File: src/rtl/bka_pipe_addsub.sv
`default_nettype none
// ============================================================================
// Module      : bka_pipe_addsub
// Description : Parametrised Brent-Kung prefix adder/subtractor with a
//               configurable number of pipeline stages and a bubble-collapsing
//               valid/ready handshake on both sides.
// Revision    : 1.0 - initial release (generic width, cin/cout, sub, flags)
// ============================================================================
module bka_pipe_addsub #(
  parameter int WIDTH = 16,
  parameter int PIPE  = 2
) (
  input  logic             clk,
  input  logic             rst_n,
  input  logic             in_valid,
  output logic             in_ready,
  input  logic [WIDTH-1:0] a,
  input  logic [WIDTH-1:0] b,
  input  logic             cin,
  input  logic             sub,
  output logic             out_valid,
  input  logic             out_ready,
  output logic [WIDTH-1:0] q,
  output logic             cout,
  output logic             ovf,
  output logic             zero
);

  localparam int LG = $clog2(WIDTH);
  localparam int L  = 2*LG - 1;                 // prefix levels
  localparam int NB = (PIPE > 1) ? PIPE-1 : 1;  // internal bundle registers

  // Everything a later level needs: original propagate (for the sum),
  // group generate/propagate, folded carry-in and the operand sign bits.
  typedef struct packed {
    logic [WIDTH-1:0] x;
    logic [WIDTH-1:0] g;
    logic [WIDTH-1:0] p;
    logic             c0;
    logic             am;
    logic             bm;
  } bnd_t;

  // Prefix level after which internal register s sits.
  function automatic int cut_level(input int s);
    return (s*L + PIPE - 1) / PIPE;
  endfunction

  // Register index that sits after prefix level lvl, 0 when none does.
  function automatic int stage_after(input int lvl);
    int r;
    r = 0;
    for (int s = 1; s < PIPE; s++)
      if (cut_level(s) == lvl) r = s;
    return r;
  endfunction

  // Per-bit propagate/generate; carry-in enters as the bit -1 generate,
  // folded into bit 0 so the tree yields G[i:-1] = carry into bit i+1.
  function automatic bnd_t pg_stage(input logic [WIDTH-1:0] fa,
                                    input logic [WIDTH-1:0] fb,
                                    input logic fcin, input logic fsub);
    bnd_t             r;
    logic [WIDTH-1:0] bb;
    bb     = fsub ? ~fb : fb;
    r.c0   = fsub ^ fcin;
    r.x    = fa ^ bb;
    r.g    = fa & bb;
    r.p    = r.x;
    r.g[0] = r.g[0] | (r.x[0] & r.c0);
    r.p[0] = 1'b0;
    r.am   = fa[WIDTH-1];
    r.bm   = bb[WIDTH-1];
    return r;
  endfunction

  // One Brent-Kung level: levels 1..LG form the up-sweep, the rest the
  // down-sweep filling in the intermediate carries.
  function automatic bnd_t prefix_level(input bnd_t s, input int lvl);
    bnd_t r;
    int   span;
    int   half;
    int   j;
    logic hit;
    r = s;
    if (lvl <= LG) span = 1 << lvl;
    else           span = 1 << (2*LG - lvl);
    half = span / 2;
    for (int i = 0; i < WIDTH; i++) begin
      if (lvl <= LG) hit = ((i + 1) % span) == 0;
      else           hit = (i >= span) && ((i % span) == half - 1);
      if (hit) begin
        j      = i - half;
        r.g[i] = s.g[i] | (s.p[i] & s.g[j]);
        r.p[i] = s.p[i] & s.p[j];
      end
    end
    return r;
  endfunction

  // Final XOR plus flags, packed as {q, cout, ovf, zero}.
  function automatic logic [WIDTH+2:0] sum_stage(input bnd_t s);
    logic [WIDTH-1:0] c;
    logic [WIDTH-1:0] sq;
    logic             sovf;
    c    = {s.g[WIDTH-2:0], s.c0};
    sq   = s.x ^ c;
    sovf = (s.am == s.bm) && (sq[WIDTH-1] != s.am);
    return {sq, s.g[WIDTH-1], sovf, ~|sq};
  endfunction

  bnd_t             w_lvl [0:L];   // combinational output of each level
  bnd_t             w_src [0:L];   // what the following level consumes
  bnd_t             r_bnd [0:NB-1];
  logic [PIPE:1]    r_v;
  logic [PIPE:1]    w_rdy;
  logic [PIPE:1]    w_vin;
  logic [WIDTH+2:0] w_res;

  assign w_lvl[0] = pg_stage(a, b, cin, sub);

  for (genvar l = 0; l <= L; l++) begin : g_src
    if (stage_after(l) != 0) begin : g_reg
      assign w_src[l] = r_bnd[stage_after(l)-1];
    end else begin : g_comb
      assign w_src[l] = w_lvl[l];
    end
  end

  for (genvar l = 1; l <= L; l++) begin : g_lvl
    assign w_lvl[l] = prefix_level(w_src[l-1], l);
  end

  assign w_res = sum_stage(w_src[L]);

  // A stage can take new data when empty or when everything downstream moves.
  for (genvar k = 1; k <= PIPE; k++) begin : g_hs
    assign w_rdy[k] = out_ready | ~(&r_v[PIPE:k]);
    if (k == 1) begin : g_first
      assign w_vin[k] = in_valid;
    end else begin : g_rest
      assign w_vin[k] = r_v[k-1];
    end
  end

  assign in_ready  = w_rdy[1];
  assign out_valid = r_v[PIPE];

  // Valid bits advance wherever the stage is ready, collapsing bubbles.
  always_ff @(posedge clk or negedge rst_n) begin
    if (!rst_n) begin
      r_v <= '0;
    end else begin
      for (int k = 1; k <= PIPE; k++)
        if (w_rdy[k]) r_v[k] <= w_vin[k];
    end
  end

  if (PIPE > 1) begin : g_cuts
    for (genvar s = 1; s < PIPE; s++) begin : g_stg
      // Capture the prefix state only for a real operand moving in.
      always_ff @(posedge clk or negedge rst_n) begin
        if (!rst_n)                     r_bnd[s-1] <= '0;
        else if (w_rdy[s] && w_vin[s])  r_bnd[s-1] <= w_lvl[cut_level(s)];
      end
    end
  end else begin : g_nocut
    assign r_bnd[0] = '0;
  end

  // Output register: loads only on a real operand, holds while stalled.
  always_ff @(posedge clk or negedge rst_n) begin
    if (!rst_n) begin
      q    <= '0;
      cout <= 1'b0;
      ovf  <= 1'b0;
      zero <= 1'b0;
    end else if (w_rdy[PIPE] && w_vin[PIPE]) begin
      {q, cout, ovf, zero} <= w_res;
    end
  end

endmodule
`default_nettype wire

File: config.mk
export PLATFORM = ihp-sg13g2
export DESIGN_NAME = bka_pipe_addsub
export DESIGN_NICKNAME = d
export VERILOG_FILES = /design/src/rtl/bka_pipe_addsub.sv
export SDC_FILE = /design/constraint.sdc
export NUM_CORES = 1
export LEC_CHECK = 0
export ABC_AREA = 1
export BUFFER_PORTS_ARGS = -buffer_cell sg13g2_buf_4
export CAP_MARGIN = 20
export CORE_ASPECT_RATIO = 1.5
export CORE_UTILIZATION = 52
export CTS_BUF_LIST = sg13g2_buf_8
export DETAILED_ROUTE_END_ITERATION = 16
export PLACE_DENSITY = 0.9
export SYNTH_ARGS = -nofsm -noshare
export SYNTH_HDL_FRONTEND = slang
export SYNTH_SLANG_ARGS = --single-unit
File: constraint.sdc
create_clock -name clk -period 1 [get_ports clk]
set_clock_uncertainty 0.05 [all_clocks]
set_input_delay 0.05 -clock clk [delete_from_list [all_inputs] [get_ports clk]]
set_output_delay 0.05 -clock clk [all_outputs]
set_load 0.01 [all_outputs]
==> results of run 1 <==
-- cell usage after synthesis --
| cell type | instances |
|---|---|
| nand2b_1 | 7 |
| buf_8 | 1 |
| and2_1 | 4 |
| mux2_1 | 22 |
| nand3_1 | 7 |
| xnor2_1 | 15 |
| nor4_1 | 3 |
| nor3_2 | 1 |
| xor2_1 | 23 |
| a21oi_2 | 1 |
| nand4_1 | 2 |
| nor2b_1 | 3 |
| buf_1 | 8 |
| a21oi_1 | 33 |
| dfrbpq_1 | 60 |
| o21ai_1 | 10 |
| a22oi_1 | 3 |
| nand2_2 | 13 |
| nor2_1 | 45 |
| nand2_1 | 16 |
| nor3_1 | 3 |
| inv_1 | 41 |
| inv_4 | 1 |
| buf_16 | 1 |
| a21o_1 | 7 |
| nor2_2 | 2 |
-- per-layer routing --
layer	up-vias	track usage, %
Metal2	1579	30.14
Metal3	309	12.20
Metal5	-	0
Metal1	1580	-
Metal4	7	1.709
-- worst min-delay path, stage by stage --
cell and delay (ns):
buf_4 0.06, nand2_1 0.05, buf_1 0.07, a21oi_1 0.06
-- cell families (layout without fill, tap and decap cells) --
family,after synthesis,in the layout
xor gates and xnor gates,38,38
and+or+nand+nor,106,106
AOI/OAI and AO/OA,54,54
DFF,60,60
muxes,22,22
buffers and inverters,52,283
-- state kept, by name (all words and copies together) (netlist names) --
register,cells
cout,1
ovf,1
q,16
r_bnd,39
r_v,2
zero,1
-- stage by stage --
step	total power, mW	instances	hold slack, ns	cell area (um^2)	worst slack (ns)
final	8.572	563	0.05099	8504	-0.4428
after CTS	8.204	552	0.04015	8107	-0.2488
after global routing	8.888	563	0.03016	8504	-0.5150
after global placement	6.019	504	0.1627	7388	-0.2301
after detailed placement	6.105	504	0.1719	7388	-0.2583
after floorplan	5.040	332	0.08187	5694	-0.08793
-- power by group --
| group | total [mW] | switching, mW | internal (mW) |
|---|---|---|---|
| Clock | 2.05 | 0.770 | 1.28 |
| Sequential | 4.26 | 0.263 | 3.99 |
| Combinational | 2.27 | 1.07 | 1.20 |
-- layout make-up --
| type | instances | area [um^2] | area share (%) |
|---|---|---|---|
| inverter | 42 | 268.5 | 3.158 |
| clock inverter | 14 | 76.20 | 0.8961 |
| timing repair buffer | 210 | 2319 | 27.27 |
| clock buffer | 17 | 401.0 | 4.715 |
| multi-input combinational | 220 | 2489 | 29.27 |
| sequential | 60 | 2950 | 34.69 |
-- repair_timing --
action,in CTS,in global routing
pin swaps,10,14
setup buffers,13,22
setup endpoints to repair,48,55
hold buffers,4,0
gates resized for setup,16,57
hold endpoints to repair,4,0
-- final timing paths --
check | start | endpoint
min in group asynchronous | rst_n | r_bnd[50]
worst max-delay path | r_bnd[39] | zero
max in group asynchronous | rst_n | r_bnd[43]
worst min-delay path | a[8] | r_bnd[27]
worst min register to register | ovf | ovf
worst max register to register | r_bnd[39] | zero
==> results_dict.tcl, run 1 <==
set metrics [dict create \
    required_ns 1.05 \
    core_um2 10600 \
    syn_to_final_growth_pct 49.94 \
    maxSlewViolCount 0 \
    route.metal3.wl_um 5326 \
    end_kind "flop" \
    synthTopCellsByArea "dfrbpq_1, mux2_1, xor2_1, nor2_1, a21oi_1" \
    reg2reg_slack_ns -0.44 \
    ant_nets 0 \
    synthCells 332 \
    layout_worst_path_cycle_share_pct 144.3 \
    cts_sinks 60 \
    grt_pass1_vias 3140 \
    wl_metal4_um 2387 \
    top_layer_used "Metal5" \
    avgSynthCellArea_um2 17.08 \
    drtPass1Iterations 5 \
    setup_ws_ns -0.4428 \
    synth_area_leader_cell "dfrbpq_1" \
    rsz0062_at_grt "yes" \
    synthMuxAreaShare_pct 7.038 \
    cp_slowest_cell "dfrbpq_1" \
    maxCapViolations 0 \
    grt_max_degree 17 \
    path_common_cell "nand4_1" \
    p_per_area_nw_per_um2 1008 \
    yosys_warnings 1 \
    wl_per_cell_um 28.35 \
    crit_arrival_ns 1.50 \
    synth_nets 370 \
    row_count 33 \
    drt-metal2-wl_um 8223 \
    hold_class "in -> reg" \
    port_buffers 58 \
    final_common_cell "buf_1" \
    yosysSeqAreaShare_pct 51.82 \
    clkTransAtPathRegs_ns 0.03 \
    die_area_um2 19590 \
    die_h_um 162.9 \
    slowest_delay_ns 0.19 \
    slew_headroom_pct 88.07 \
    synth_area_um2 5672 \
    synth_top_area_share_pct 51.82 \
    synth_comb_area_leader "simple AND/OR/NAND/NOR gates" \
    ys_seq_elements 60 \
    layout_common_cells "buf_1, buf_4, dfrbpq_1" \
    violations "max-fanout violations, negative setup slack" \
    path_buf_inv 1 \
    holdPathStages 4 \
    tritoncts.num_buffers 17 \
    drt_wl_total_um 15960 \
    cts.htree.levels 4 \
    ir_drop_v 0.01048 \
    final_nets 589 \
    max_freq_mhz 693.1 \
    fin_util_pct 80.24 \
    dp_hpwl_um 8913 \
    ys_types 26 \
    vias_per_cell 6.172 \
    antenna_cells 0 \
    synth-compound-area-share_pct 9.275 \
    final.setup.tns_ns -1.321 \
    grt_antenna_before_repair 0 \
    clk_latency_ns 0.22 \
    tap_cells 0 \
    grt_pass1_wl_um 21970 \
    synth-simple-area-share_pct 15.77 \
    clockRootBuffer "buf_8" \
    num-fill-cells 363 \
    gr-total-overflow 0 \
    drt_iter0_markers 490 \
    drive_above_1_share_pct 28.42 \
    r2r_cells 8 \
    die_w_um 120.3 \
    path_cells "a21oi_1 -> xnor2_1 -> inv_1 -> nand4_1 -> nor4_2 -> nand4_1 -> nor4_1 -> a21o_1" \
    start_util_pct 53.52 \
    drv_fanout 1 \
    vias 3475 \
    critPathMaxFanout 2 \
    startpoint_type "flop" \
    path_depth 8 \
    cts_buffer_depth 2 \
    drcViolationCount 0 \
    worst_slew_pin_slew_ns 0.2991 \
    gp_congestion 0.4737 \
    leakagePower_nw 221.4 \
    hold_violations 0 \
    io_pins 59 \
    fin_crit_ns 1.443 \
    tritoncts "done" \
    synth_xor_area_share_pct 9.725 \
    finalSetupViolCount 14 \
    critPathTopFamily "simple AND/OR/NAND/NOR gates" \
    status "finished with violations" \
    grtUsageTotal_pct 10.47 \
    critical_path_class "reg -> reg" \
]
Note: power is estimated with default switching activity, not from simulation.
==> run 2, diff against run 1 <==
- RECOVER_POWER: default -> 100
==> run 2 against run 1 <==
Net effect: the flow still finishes with violations (max-fanout violations, negative setup slack); critical path type unchanged; largest power group unchanged; clock-buffer cell count unchanged; sequential power about the same; sequential cell count unchanged; maximum frequency increased by 0.81%; setup slack improved by 0.012 ns; clock power about the same; sequential share of layout area increased by 0.28 points; utilization decreased by 0.63 points; design area decreased by 0.79%.
==> results_dict.tcl, run 2 (synthesized netlist as in run 1, its figures left out) <==
set metrics [dict create \
    status "finished with violations" \
    violations "max-fanout violations, negative setup slack" \
    path_buf_inv 1 \
    critical_path_class "reg -> reg" \
    hold_class "in -> reg" \
    worst_slew_pin_slew_ns 0.3025 \
    ir_drop_v 0.009706 \
    startpoint_type "flop" \
    largestRegisters "r_bnd x39, q x16, r_v x2" \
    clk_latency_ns 0.23 \
    critPathTopFamily "simple AND/OR/NAND/NOR gates" \
    grt_max_degree 17 \
    rr_startpoint "r_bnd[39]" \
    drt_wl_total_um 15970 \
    holdPathStages 4 \
    wl_metal4_um 2376 \
    ant_nets 0 \
    fin_crit_ns 1.431 \
    tap_cells 0 \
    drive_above_1_share_pct 24.33 \
    layout_worst_path_cycle_share_pct 143.1 \
    route.metal3.wl_um 5275 \
    core_um2 10600 \
    die_w_um 120.3 \
    leakagePower_nw 221.0 \
    io_pins 59 \
    wl_per_cell_um 28.37 \
    syn_to_final_growth_pct 48.75 \
    die_area_um2 19590 \
    instances_no_fill 563 \
    hold_violations 0 \
    drcViolationCount 0 \
    die_h_um 162.9 \
    gr-total-overflow 0 \
    slew_headroom_pct 87.93 \
    drt_iter0_markers 435 \
    vias 3486 \
    drv_fanout 1 \
    tritoncts "done" \
    cts.htree.levels 4 \
    port_buffers 58 \
    slowest_delay_ns 0.19 \
    end_kind "flop" \
    row_count 33 \
    dp_hpwl_um 8913 \
    setup_ws_ns -0.4313 \
    r2r_cells 8 \
    crit_arrival_ns 1.49 \
    max_freq_mhz 698.7 \
    critPathMaxFanout 2 \
    tritoncts.num_buffers 17 \
    reg2reg_slack_ns -0.43 \
    final_nets 589 \
    grt_antenna_before_repair 0 \
    maxCapViolations 0 \
    drtPass1Iterations 5 \
    cp_slowest_cell "dfrbpq_1" \
    final_area_um2 8437 \
    rsz0062_at_grt "yes" \
    drt-metal2-wl_um 8269 \
    r2r-end "zero" \
    start_util_pct 53.52 \
    clockRootBuffer "buf_8" \
    largest_register_ff_count 39 \
    cts_sinks 60 \
    grt_pass1_wl_um 21970 \
    path_common_cell "nand4_1" \
    vias_per_cell 6.192 \
    p_per_area_nw_per_um2 1002 \
    hp-start "a[8]" \
    required_ns 1.06 \
    final_common_cell "buf_1" \
    antenna_cells 0 \
    grtUsageTotal_pct 10.47 \
    path_cells "a21oi_1 -> xnor2_1 -> inv_1 -> nand4_1 -> nor4_2 -> nand4_1 -> nor4_1 -> a21o_1" \
    dp_cells 504 \
    finalSetupViolCount 47 \
    maxSlewViolCount 0 \
    hold_end "r_bnd[27]" \
    clkTransAtPathRegs_ns 0.03 \
    layout_common_cells "buf_1, dfrbpq_1, inv_1" \
    grt_pass1_vias 3140 \
    place_area_um2 7388 \
    gp_congestion 0.4737 \
    regMostFlops "r_bnd" \
    cts_buffer_depth 2 \
]
-- run 2: area by class of cell --
class	count	area, um^2
clock inverter	14	76.20
fill	373	2161
clock buffer	17	401.0
inverter	42	268.5
timing repair buffer	210	2259
multi-input combinational	220	2482
sequential	60	2950
-- run 2: metal layers --
layer   up-vias  GRT usage (%)  part of all wire, %
Metal1     1573              -                    -
Metal2     1593          30.14                   52
Metal3      311          12.20                   33
Metal4        9          1.709                   15
Metal5        -              0                 0.33
-- run 2: tightest hold or removal path, stage by stage --
cell and delay (ns):
buf_4 0.06, nand2_1 0.05, buf_1 0.07, a21oi_1 0.06
-- run 2: how the worst max path moves through the flow --
| stage | from | endpoint | slack [ns] | cells past startpoint |
|---|---|---|---|---|
| floorplan | r_bnd[22] | zero | -0.09 | 8 |
| global placement | sub | r_bnd[34] | -0.23 | 15 |
| global route | r_bnd[22] | zero | -0.52 | 8 |
| detailed placement | sub | r_bnd[34] | -0.26 | 17 |
| CTS | r_bnd[22] | zero | -0.25 | 8 |
| finish | r_bnd[39] | zero | -0.43 | 8 |
-- run 2: timing repair --
action                                 CTS  global route
hold buffers                             4             0
endpoints found under the hold margin    4             0
pin swaps                               10            14
setup endpoints to repair               48            55
resized for setup                       16            57
gates cloned                             0             0
setup buffers                           13            22
-- run 2: through the flow --
step                      setup TNS, ns  hold slack (ns)  setup WS (ns)  utilization, %  power, mW
final                            -4.390          0.05064        -0.4313           79.61      8.454
after floorplan                 -0.1870          0.08187       -0.08793               -      5.040
after detailed placement         -2.303           0.1719        -0.2583           69.71      6.105
after CTS                       -0.5606          0.04015        -0.2488           76.49      8.204
after global routing             -6.549          0.03016        -0.5150           79.61      8.766
after global placement          -0.9513           0.1627        -0.2301           69.71      6.019
-- run 2: power breakdown --
group | switching (mW) | internal (mW)
clock network | 0.774 | 1.28
registers | 0.238 | 3.99
logic | 1.07 | 1.10
==> run 3, diff against run 2 <==
- CORE_UTILIZATION: 52 -> 33
- PLACE_DENSITY: 0.9 -> 0.65
==> run 3 against run 2 <==
Net effect: critical path depth unchanged; design area increased by 4.8%; power decreased by 1.9%; the run still ends with max-fanout violations, negative setup slack unresolved; critical endpoint unchanged; largest cell class unchanged; routed wire length decreased by 30%.
==> results_dict.tcl, run 3 (synthesized netlist as in run 1, its figures left out) <==
set metrics [dict create \
    status "finished with violations" \
    violations "max-fanout violations, negative setup slack" \
    hold_violations 0 \
    ir_drop_v 0.01141 \
    largest_register_ff_count 39 \
    holdWs_ns 0.03764 \
    die_h_um 195.6 \
    start_util_pct 33.53 \
    regMostFlops "r_bnd" \
    cts.htree.levels 4 \
    cts_sinks 60 \
    rsz0062_at_grt "yes" \
    place_area_um2 7570 \
    setup_ws_ns -0.2431 \
    drcViolationCount 0 \
    drive_above_1_share_pct 28.80 \
    drv_fanout 1 \
    largestRegisters "r_bnd x39, q x16, r_v x2" \
    grt_pass1_wl_um 17680 \
    tritoncts.num_buffers 17 \
    final_nets 592 \
    clkTransAtPathRegs_ns 0.03 \
    slowest_delay_ns 0.19 \
    grt_max_degree 17 \
    io_pins 59 \
    final_common_cell "buf_1" \
    row_count 42 \
    dp_cells 517 \
    vias_per_cell 4.965 \
    grt_pass1_vias 2987 \
    rr_startpoint "r_bnd[22]" \
    layout_worst_path_cycle_share_pct 124.3 \
    worst_slew_pin_slew_ns 0.2262 \
    wl_metal4_um 284 \
    gp_congestion 0.4798 \
    grtUsageTotal_pct 5.712 \
    clk_latency_ns 0.22 \
    required_ns 1.06 \
    drt_wl_total_um 11200 \
    antenna_cells 0 \
    critPathMaxFanout 3 \
    core_um2 16920 \
    cp_slowest_cell "dfrbpq_2" \
    vias 2810 \
    path_cells "a21o_1 -> xnor2_1 -> inv_1 -> nand4_1 -> nor4_1 -> nand4_1 -> nor4_2 -> a21o_1" \
    gr-total-overflow 0 \
    hold_class "in -> reg" \
    finalSetupViolCount 64 \
    maxSlewViolCount 0 \
    maxCapViolations 0 \
    leakagePower_nw 585.1 \
    tritoncts "done" \
    drt-metal2-wl_um 6917 \
    cts_buffer_depth 2 \
    max_freq_mhz 804.5 \
    layout_common_cells "buf_1, dfrbpq_1, inv_1" \
    syn_to_final_growth_pct 55.92 \
    dp_hpwl_um 8806 \
    route.metal3.wl_um 3997 \
    tap_cells 0 \
    crit_start "r_bnd[22]" \
    clockRootBuffer "buf_8" \
    wl_per_cell_um 19.79 \
    critical_path_class "reg -> reg" \
    drtPass1Iterations 5 \
    die_w_um 142.0 \
    die_area_um2 27780 \
    ant_nets 0 \
    p_per_area_nw_per_um2 938.2 \
    end_kind "flop" \
    crit_arrival_ns 1.30 \
    instances_no_fill 566 \
    port_buffers 58 \
    final_area_um2 8843 \
    fin_crit_ns 1.243 \
    slew_headroom_pct 90.98 \
    hp-start "a[8]" \
    drt_iter0_markers 126 \
    startpoint_type "flop" \
    grt_antenna_before_repair 0 \
]
[run 3: changes by cell type in the layout (fill, tap and decap cells not counted), sizes merged]
cell / change
buf: +4
dlygate4sd1: +1
dlygate4sd2: -2
[run 3: critical path, delay by kind of cell (launching register included)]
family                    cells  cell delay (ns)
buffers and inverters         1             0.04
AOI/OAI and AO/OA             2             0.22
DFF                           1             0.19
and+or+nand+nor               4             0.52
xor gates and xnor gates      1             0.10
[run 3: per-layer routing]
layer   part of all wire (%)  GRT usage, %  vias to the layer above
Metal1                     -             -                     1579
Metal2                    62         15.83                     1198
Metal3                    36         7.804                       33
Metal4                   2.5             0                        0
Metal5                     0             0                        -
[run 3: final timing paths]
check	slack [ns]	end	cells past startpoint
setup / recovery	-0.24	zero	8
hold / removal	0.04	r_bnd[27]	4
hold reg to reg	0.24	r_bnd[25]	2
min in group asynchronous	0.47	r_bnd[22]	2
setup reg to reg	-0.24	zero	8
max in group asynchronous	-0.01	r_bnd[16]	4
[run 3: final cells by class]
cell class / count / area [um^2]
Fill cell: 932 / 8074
Sequential cell: 60 / 2950
Multi-Input combinational cell: 220 / 2582
Timing Repair Buffer: 213 / 2580
Clock buffer: 17 / 401.0
Inverter: 42 / 254.0
Clock inverter: 14 / 76.20
[run 3: report_power, final]
group | total (mW) | switching (mW) | internal [mW]
clock | 1.98 | 0.706 | 1.27
combinational | 2.10 | 0.902 | 1.20
sequential | 4.22 | 0.222 | 3.99
[run 3: timing repair]
item / in CTS / in global routing
hold endpoints to repair: 4 / 0
setup buffers: 14 / 10
gates resized for setup: 26 / 86
hold buffers: 4 / 0
endpoints found under the setup margin: 58 / 46
gates cloned: 0 / 0
pin swaps: 7 / 12
[run 3: stage by stage]
step,utilization (%),worst slack [ns],TNS (ns),total power [mW]
floorplan,-,-0.08793,-0.1870,5.040
global placement,44.74,-0.2429,-4.955,6.137
detailed placement,44.74,-0.2805,-5.814,6.170
CTS,49.23,-0.2364,-0.8598,8.278
global route,52.27,-0.3376,-11.17,8.718
finish,52.27,-0.2431,-6.694,8.297
